**config.mk**
```make
export PLATFORM = asap7
export DESIGN_NAME = ldpc_encode_ctrl
export DESIGN_NICKNAME = d
export VERILOG_FILES = /design/src/rtl/ldpc_encode_ctrl.sv
export SDC_FILE = /design/constraint.sdc
export NUM_CORES = 1
export LEC_CHECK = 0
export ABC_AREA = 1
export BUFFER_PORTS_ARGS = -buffer_cell BUFx2_ASAP7_75t_R
export CAP_MARGIN = 20
export CORE_MARGIN = 1.2
export CORE_UTILIZATION = 52
export CORNER = TC
export DETAILED_ROUTE_END_ITERATION = 10
export PLACE_DENSITY_LB_ADDON = 0.3
export SETUP_SLACK_MARGIN = 5.0
export SLEW_MARGIN = 40
export SYNTH_ARGS = -nofsm -noshare
export SYNTH_HDL_FRONTEND = slang
export SYNTH_SLANG_ARGS = --single-unit
export TNS_END_PERCENT = 100
```
**constraint.sdc**
```tcl
# times in ps, capacitances in fF
create_clock -name clk -period 459 [get_ports clk]
set_clock_uncertainty 5 [all_clocks]
set_input_delay 68.85 -clock clk [delete_from_list [all_inputs] [get_ports clk]]
set_output_delay 68.85 -clock clk [all_outputs]
set_load 2 [all_outputs]
```
**src/rtl/ldpc_encode_ctrl.sv**
```systemverilog
// ldpc_encode_ctrl: encodes one info word by feeding each generator column through a single mod2mul, one column per clock
// mod2mul: GF(2) dot product of two K-bit slices
module mod2mul #(
  parameter int SLICE_SIZE = 6
) (
  input  logic [SLICE_SIZE-1:0] a,
  input  logic [SLICE_SIZE-1:0] b,
  output logic                  code_bit
);
  assign code_bit = ^(a & b);
endmodule

module ldpc_encode_ctrl #(
  parameter int N = 11,
  parameter int K = 6
) (
  input  logic           clk,
  input  logic           rst,
  input  logic           in_valid,
  output logic           in_ready,
  input  logic [K-1:0]   info_bits,
  input  logic [N*K-1:0] gen_matrix,
  output logic           busy,
  output logic           out_valid,
  input  logic           out_ready,
  output logic [N-1:0]   codeword
);
  localparam int CW = N > 1 ? $clog2(N) : 1;
  typedef enum logic [1:0] {IDLE, ENC, HOLD} state_t;
  state_t state_q, state_d;
  logic [K-1:0] info_q;
  logic [CW-1:0] col_cnt;
  logic code_bit;
  logic last;
  assign last = col_cnt == CW'(N - 1);
  mod2mul #(.SLICE_SIZE(K)) u_mul (
    .a        (info_q),
    .b        (gen_matrix[col_cnt*K +: K]),
    .code_bit (code_bit)
  );
  // state register
  always_ff @(posedge clk or posedge rst)
    if (rst) state_q <= IDLE;
    else state_q <= state_d;
  // next state; handshake outputs depend on the state register only
  always_comb begin
    state_d = state_q == IDLE ? (in_valid ? ENC : IDLE) :
              state_q == ENC  ? (last ? HOLD : ENC) :
                                (out_ready ? IDLE : HOLD);
    in_ready = state_q == IDLE;
    busy = state_q == ENC || state_q == HOLD;
    out_valid = state_q == HOLD;
  end
  // latch the info word on accept, then fill one codeword bit per ENC cycle
  always_ff @(posedge clk or posedge rst)
    if (rst) begin
      info_q <= '0;
      codeword <= '0;
      col_cnt <= '0;
    end else if (state_q == IDLE && in_valid) begin
      info_q <= info_bits;
      codeword <= '0;
      col_cnt <= '0;
    end else if (state_q == ENC) begin
      codeword[col_cnt] <= code_bit;
      col_cnt <= last ? '0 : col_cnt + 1'b1;
    end
endmodule
```
### Yosys cells after proc, flatten, opt, wreduce, memory -nomap -nowiden

Cells that the tools add are included.
W data, S select, Z words.

| storage, ports and cells | value |
|---|---|
| register bits | 23 |
| word-level logic and storage cells | 32 |
| input port bits | 76 |

| cells by class | value |
|---|---|
| add/sub/neg operators | 1 |
| shift-type cells | 1 |
| bitwise logic cells | 1 |
| eq/ne operators | 3 |
| mux-type cells | 13 |
| order comparisons | 2 |
| reduce and logical (&&, ||, !) cells | 6 |
| multipliers | 1 |

Operators with widths:

| kind | number |
|---|---|
| $shiftx A66 B8 Y6 | 1 |
| $mux W11 | 2 |
| $mux W4 | 3 |
| $bwmux W11 | 1 |
| $mux W2 | 4 |
| $and A6 B6 Y6 | 1 |
| $mul A4 B2 Y6 const B | 1 |
| $reduce_xor A6 Y1 | 1 |
| $lt A4 B5 Y1 const B | 1 |
| $add A4 B1 Y4 const B | 1 |
| $demux W1 S4 | 1 |
| $eq A4 B4 Y1 const B | 1 |
| $ge A4 B1 Y1 const B | 1 |
| $eq A2 B1 Y1 const B | 1 |
| $eq A2 B2 Y1 const B | 1 |
| $logic_and A1 B1 Y1 | 2 |
| $logic_not A2 Y1 | 1 |
| $mux W1 | 2 |
| $reduce_bool A2 Y1 | 1 |
| $logic_or A1 B1 Y1 | 1 |

### Longest topological paths before layout

Gate-level depths: netlist (run 1).

| depth | value |
|---|---|
| word-level depth | 7 |
| depth in mapped cells | 14 |
| gate-level depth less buffers | 11 |

### Cells and area by module

A second synthesis (run 1) with hierarchy kept.

| second synthesis, totals | value |
|---|---|
| cell total of the unflattened synthesis | 291 |
| area, all modules | 35.677 um^2 |

Modules (own cells, without submodules):

| module | cells each | area each (um^2) | times used |
|---|---|---|---|
| ldpc_encode_ctrl | 280 | 34.321 | 1 |
| mod2mul | 11 | 1.356 | 1 |

### Worst setup path before layout (run 1)

OpenSTA, ideal clock, no wires.

| path | value |
|---|---|
| path kind | register -> register |
| start point | reg col_cnt[1] |
| end point | reg codeword[9] |
| stages on the path, launching flop included | 13 |
| setup slack | 124.6 ps |
| required time | 430.5 ps |
| arrival time | 305.9 ps |
| path buffers | 3 |
| path through | DFFASRHQNx1 > BUFx12f > INVx8 > BUFx4f > AND3x1 > OAI21x1 > NAND2x1 > OAI21x1 > XOR2x1 > AOI21x1 > NOR2x2 > BUFx12f > AOI21x1 |

| between the ends | value |
|---|---|
| word-level cells in the longest chain between the ends | 7 |
| elaborated cells on any way between the ends | 12 |
| classes of those cells | 1 x mul; 2 x order compare; 1 x shift; 5 x mux; 1 x bitwise; 2 x reduce/logical |

RTL lines:

| element | RTL line | text |
|---|---|---|
| from (decl) | 32 | `logic [CW-1:0] col_cnt;` |
| from (signal assigned) | 66 | `col_cnt <= last ? '0 : col_cnt + 1'b1;` |
| $mul A4 B2 Y6, or another cell as far along | 38 | `.b (gen_matrix[col_cnt*K +: K]),` |
| $shiftx A66 B8 Y6 or $logic_and A1 B1 Y1 (tied branches) | 38, 65 |  |
| $and A6 B6 Y6 or $mux W1 (tied branches) | 10, 65 |  |
| $reduce_xor A6 Y1 or $demux W1 S4 (tied branches) | 10, 65 |  |
| $bwmux W11 * | 65 | `codeword[col_cnt] <= code_bit;` |
| $mux W11 * | 64 | `end else if (state_q == ENC) begin` |
| $mux W11 * | 60 | `end else if (state_q == IDLE && in_valid) begin` |
| to (signal, indexed assignment) | 65 |  |
| to (decl) | 26 | `output logic [N-1:0] codeword` |

Every way passes the cells marked *; elsewhere a longest branch is shown, timed or not. The select of a mux whose other input is x is not followed.
A chain may end at the register's enable or synchronous reset.

### Final worst setup path (run 1)

| path | value |
|---|---|
| start point | reg col_cnt[0] |
| end point | reg codeword[8] |

The elaborated chain is that of the path after synthesis.

==> results.yml, run 1 <==
outcome:
  status: "finished, final reports clean"
synthesis:
  synth_cells: 251
  yosys_warnings: 1
  synthAdderAreaFrac: 0
  syn_area_sq_um: 31.7
  ys_seq_elements: 23
  synth_area_leaders: "DFFASRHQNx1 (28%), OAI21x1 (11%), AOI21x1 (11%)"
  synthXorXnorAreaFrac: 0.0327
  yosys.area_share.simple: 0.227
  synth_comb_area_leader: "compound AO/OA/AOI/OAI gates"
  synth_compound_area_frac: 0.340
  syn_area_per_cell_sq_um: 0.126
  synth_top_cell_area_share: 0.275
  synth_cell_type_count: 29
  yosysTopAreaCell: "DFFASRHQNx1"
  ys_seq_area_frac: 0.275
timing:
  max_freq_ghz: 2.52
  hold_violations: 0
  tightest_slew_ps: 150
  fin_crit_ps: 397
  tns_ps: 0
  slew_violations: 0
  slew-limit-headroom: 0.530
  period_share: 0.866
  setup_viol: 0
  rsz0062_at_grt: "false"
critical_path:
  start_kind: "flip-flop"
  critPathRequiredTime_ps: 485
  crit_type: "flip-flop to flip-flop"
  slowest_stage: "DFFASRHQNx1"
  cp.arrival_ps: 423
  path_cells: "INVx8, NOR2x2, AOI22x1, AOI21x1, OAI21x1, XOR2x1, NAND2x1, AOI21x1, NOR2x2, AOI21x1"
  path_max_fanout: 16
  end_kind: "flip-flop"
  max_stage_delay_ps: 110
  cp_common_cell: "AOI21x1"
clocking:
  cts_made_buffers: 3
  cts_root_buf: "BUFx2"
  clk_pin_slew_ps: 42
  htreeDepth: 1
  cts_resized: 0
  postCtsSetupBuffers: 0
  clockBufferDepth: 2
  postCtsHoldBufs: 0
  clock-sinks: 23
  insertion_delay_ps: 50
  cts_tree: "done"
floorplan:
  rows: 28
  start_util: 0.543
  boundaryPins: 90
  die_h_um: 10.2
  dieArea_sq_um: 104
  coreArea_sq_um: 58.4
  die-width_um: 10.2
route:
  drtIter0Drc: 27
  wl_m4_um: 68
  vias_per_cell: 6.14
  m2_length_um: 237
  drcViolationCount: 0
  drtPass1Iterations: 2
  wl_per_cell_um: 1.68
  ant_nets: 0
  wl_m3_um: 350
  dr_total_vias: 2567
  drt_wl_total_um: 703
power_and_ir_drop:
  leakage_nw: 27.6
  ir_worst_vdd_mv: 4.28
  powerDensity_nw_per_um2: 14200
final_layout:
  layout-drive-gt1-share: 0.329
  num-fill-cells: 329
  nets: 439
  design_area_sq_um: 40.1
  n_antenna_cell: 0
  syn2layout_area_growth_pct: 26.4
global_routing:
  grt_pass1_vias: 2613
  grt_max_degree: 19
  overflow: 0
  grt_pass1_wl_um: 1120
  grtUsageTotal: 0.0848
placed_design:
  hpwl_um: 600
  port_buffers: 89
  postPlaceCellArea_sq_um: 39.6
  gp_congestion: 0.546
min_path:
  worstHoldPathType: "primary input to flip-flop"
run:
  drv_cap: 0
cells in the final DEF (no fill, tap or decap), types with 10 or more instances in the layout:
master,n
AOI21x1,29
DFFASRHQNx1,23
AO21x1,11
OAI21x1,30
INVx1,39
AND3x1,18
AOI22x1,10
NAND2x1,36
BUFx2,92
TIEHIx1,23
Yosys cell counts:
cell         count
NOR2x1           8
AO22x1           2
INVx8            2
NOR2x2           6
XNOR2x1          2
NAND2x2          2
AOI21x1         29
OAI22x1          6
BUFx12f          4
OR2x2            1
AOI22x1         10
BUFx4f           2
OAI21x1         30
XNOR2x2          1
AO21x1          11
DFFASRHQNx1     23
INVx3            1
INVx1           39
BUFx2            1
AND3x1          18
TIEHIx1          1
INVx2            1
AO32x1           2
NAND2x1         36
OA21x2           1
XOR2x1           3
OR3x1            1
AND2x2           5
BUFx6f           3
routing by layer:
layer,share of wire,track usage
M2,0.34,0.167
M3,0.50,0.180
M4,0.097,0.0271
M5,0.067,0.0376
M6,0,0
M7,0,0
sequential cells by signal (all words and copies together) (netlist names):
register  count
state_q       2
codeword     11
col_cnt       4
info_q        6
path summary, 6_finish.rpt:
kind | slack (ps) | cells past startpoint | startpoint | end
worst max-delay path | 62 | 10 | col_cnt[0] | codeword[8]
worst min-delay path | 15 | 2 | out_ready | state_q[1]
worst max register to register | 62 | 10 | col_cnt[0] | codeword[8]
worst min register to register | 56 | 1 | state_q[1] | state_q[1]
max in group asynchronous | 343 | 4 | rst | codeword[7]
min in group asynchronous | 20 | 2 | rst | state_q[1]
cell type report:
cell class                      count  area [sq um]  share of cell area
Timing Repair Buffer               95          7.13               0.178
Tap cell                           56          1.63              0.0408
Sequential cell                    23          8.72               0.218
Tie cell                           23          1.01              0.0251
Inverter                           43          2.13              0.0531
Clock buffer                        4         0.423              0.0106
Multi-Input combinational cell    174          19.0               0.475
cells by family after synthesis:
kind of cell | Yosys count
buffers and inverters | 53
xor gates and xnor gates | 6
AOI/OAI and AO/OA | 91
other | 1
and+or+nand+nor | 77
DFF | 23
metrics by stage:
stage,setup slack [ps],util,std cells,total power [W],hold slack (ps)
after floorplan,125,-,273,0.000530,55.1
after global placement,72.0,0.674,412,0.000533,58.0
after detailed placement,66.1,0.679,414,0.000538,59.3
after CTS,65.8,0.686,418,0.000571,14.3
after global routing,46.9,0.686,418,0.000595,13.3
final,61.5,0.686,418,0.000569,15.0
power by group:
group,leakage (nW),switching (W),internal [W]
Clock,0.512,0.0000180,0.0000159
Sequential,3.80,0.0000262,0.0000929
Combinational,23.3,0.000265,0.000152
worst max-delay path, delay by kind of cell, from the launching register on:
family,cells,cell delay (ps)
xor gates and xnor gates,1,31
DFF,1,110
and+or+nand+nor,3,83
buffers and inverters,1,35
AOI/OAI and AO/OA,5,108
(Power assumes the default switching activity.)
==> run 2, diff against run 1 <==
==> constraint.sdc (replaced) <==
# times in ps, capacitances in fF
create_clock -name clk -period 459 [get_ports clk]
set_clock_uncertainty 5 [all_clocks]
set_input_delay 91.8 -clock clk [delete_from_list [all_inputs] [get_ports clk]]
set_output_delay 91.8 -clock clk [all_outputs]
set_load 2 [all_outputs]
==> run 2 against run 1 <==
Combinational power hardly changed. Via count is 0.27% higher. Final cell count stayed put. Worst hold slack better by 22 ps. Core utilization stayed put. Critical path depth stayed put. Clock power is 1% higher. Sequential power hardly changed. Die area stayed put. Highest routed layer unchanged.
==> results.yml, run 2 (same netlist as run 1, synthesis figures left out) <==
outcome:
  status: "finished, final reports clean"
floorplan:
  rows: 28
  start_util: 0.543
  die-width_um: 10.2
  dieArea_sq_um: 104
  boundaryPins: 90
  die_h_um: 10.2
  coreArea_sq_um: 58.4
critical_path:
  path_max_fanout: 16
  cp.arrival_ps: 421
  rr_startpoint: "col_cnt[0]"
  cp-startpoint: "col_cnt[0]"
  r2r-end: "codeword[6]"
  timing.reg2reg.setup_slack_ps: 64
  crit_type: "flip-flop to flip-flop"
  worst_r2r_path_depth: 10
  end_kind: "flip-flop"
  critPathRequiredTime_ps: 485
  start_kind: "flip-flop"
clocking:
  cts_root_buf: "BUFx2"
  clockBufferDepth: 2
  cts_tree: "done"
  htreeDepth: 1
  insertion_delay_ps: 50
  postCtsSetupBuffers: 0
  clk_pin_slew_ps: 42
  postCtsHoldBufs: 0
  cts_made_buffers: 3
  cts_resized: 0
  clock-sinks: 23
route:
  m2_length_um: 238
  wl_m4_um: 77
  drtPass1Iterations: 3
  dr_total_vias: 2574
  drtIter0Drc: 26
  drcViolationCount: 0
  drt_wl_total_um: 709
  wl_per_cell_um: 1.70
  ant_nets: 0
  vias_per_cell: 6.16
  wl_m3_um: 345
timing:
  rsz0062_at_grt: "false"
  period_share: 0.861
  setup_viol: 0
  hold_violations: 0
  max_freq_ghz: 2.53
  slew_violations: 0
  tns_ps: 0
  slew-limit-headroom: 0.523
  fin_crit_ps: 395
  tightest_slew_ps: 153
min_path:
  worst_hold_path.endpoint: "state_q[1]"
  worstHoldPathType: "primary input to flip-flop"
  hold_depth: 2
  min_from: "out_ready"
final_layout:
  final_util: 0.686
  layout_common_cells: "BUFx2 (92), INVx1 (39), NAND2x1 (36)"
  num-fill-cells: 324
  syn2layout_area_growth_pct: 26.4
  largest_reg_flops: 11
  nets: 439
  layout-drive-gt1-share: 0.329
  final_common_cell: "BUFx2"
  largestRegisters: "codeword (11), info_q (6), col_cnt (4)"
  n_antenna_cell: 0
  design_area_sq_um: 40.1
  regMostFlops: "codeword"
global_routing:
  grt_max_degree: 19
  grt_pass1_wl_um: 1160
  grt_pass1_vias: 2629
  overflow: 0
  grtUsageTotal: 0.0875
power_and_ir_drop:
  leakage_nw: 27.6
  powerDensity_nw_per_um2: 14200
  ir_worst_vdd_mv: 4.94
  total_power_w: 0.000570
placed_design:
  gp_congestion: 0.539
  postPlaceCellArea_sq_um: 39.6
  hpwl_um: 598
  port_buffers: 89
run:
  drv_cap: 0
## run 2: cell counts in the layout (fill, tap and decap cells not counted)
No cell type changed its count.
## run 2: report_power, final
part           internal, W  switching, W
Clock            0.0000159     0.0000185
Sequential       0.0000929     0.0000258
Combinational     0.000152      0.000265
Total             0.000260      0.000310
## run 2: worst max-delay path by stage
stage / end / slack (ps) / cells past startpoint
after floorplan: codeword[9] / 125 / 12
after global placement: codeword[7] / 71 / 10
after detailed placement: codeword[1] / 65 / 10
after CTS: codeword[1] / 64 / 10
after global routing: codeword[6] / 49 / 10
final: codeword[6] / 64 / 10
## run 2: layer usage
| layer | GRT usage | part of all wire | vias up |
|---|---|---|---|
| M1 | - | - | 1021 |
| M2 | 0.182 | 0.34 | 1315 |
| M3 | 0.178 | 0.49 | 180 |
| M4 | 0.0303 | 0.11 | 58 |
| M5 | 0.0352 | 0.066 | 0 |
| M6 | 0 | 0 | 0 |
| M7 | 0 | 0 | - |
## run 2: stage by stage
step / hold WS [ps] / setup WS (ps) / instances
2_1_floorplan: 55.1 / 125 / 273
3_3_place_gp: 58.0 / 70.8 / 412
3_5_place_dp: 58.0 / 65.4 / 414
4_1_cts: 37.1 / 63.6 / 418
5_1_grt: 35.9 / 49.4 / 418
6_report: 37.3 / 64.0 / 418
## run 2: critical path: stages, from the launching register on
cell	delay (ps)
DFFASRHQNx1	110
INVx8	36
NOR2x2	34
AOI22x1	30
AOI21x1	17
OAI21x1	24
XOR2x1	32
NAND2x1	14
AOI21x1	18
NOR2x2	33
AOI21x1	19
## run 2: area by class of cell
| type | count | area (sq um) | area share |
|---|---|---|---|
| multi-input cells | 174 | 19.0 | 0.475 |
| inverters | 43 | 2.13 | 0.0531 |
| clock buffers | 4 | 0.423 | 0.0106 |
| repair buffers | 95 | 7.13 | 0.178 |
| well taps | 56 | 1.63 | 0.0408 |
| tie cells | 23 | 1.01 | 0.0251 |
| flip-flops and latches | 23 | 8.72 | 0.218 |
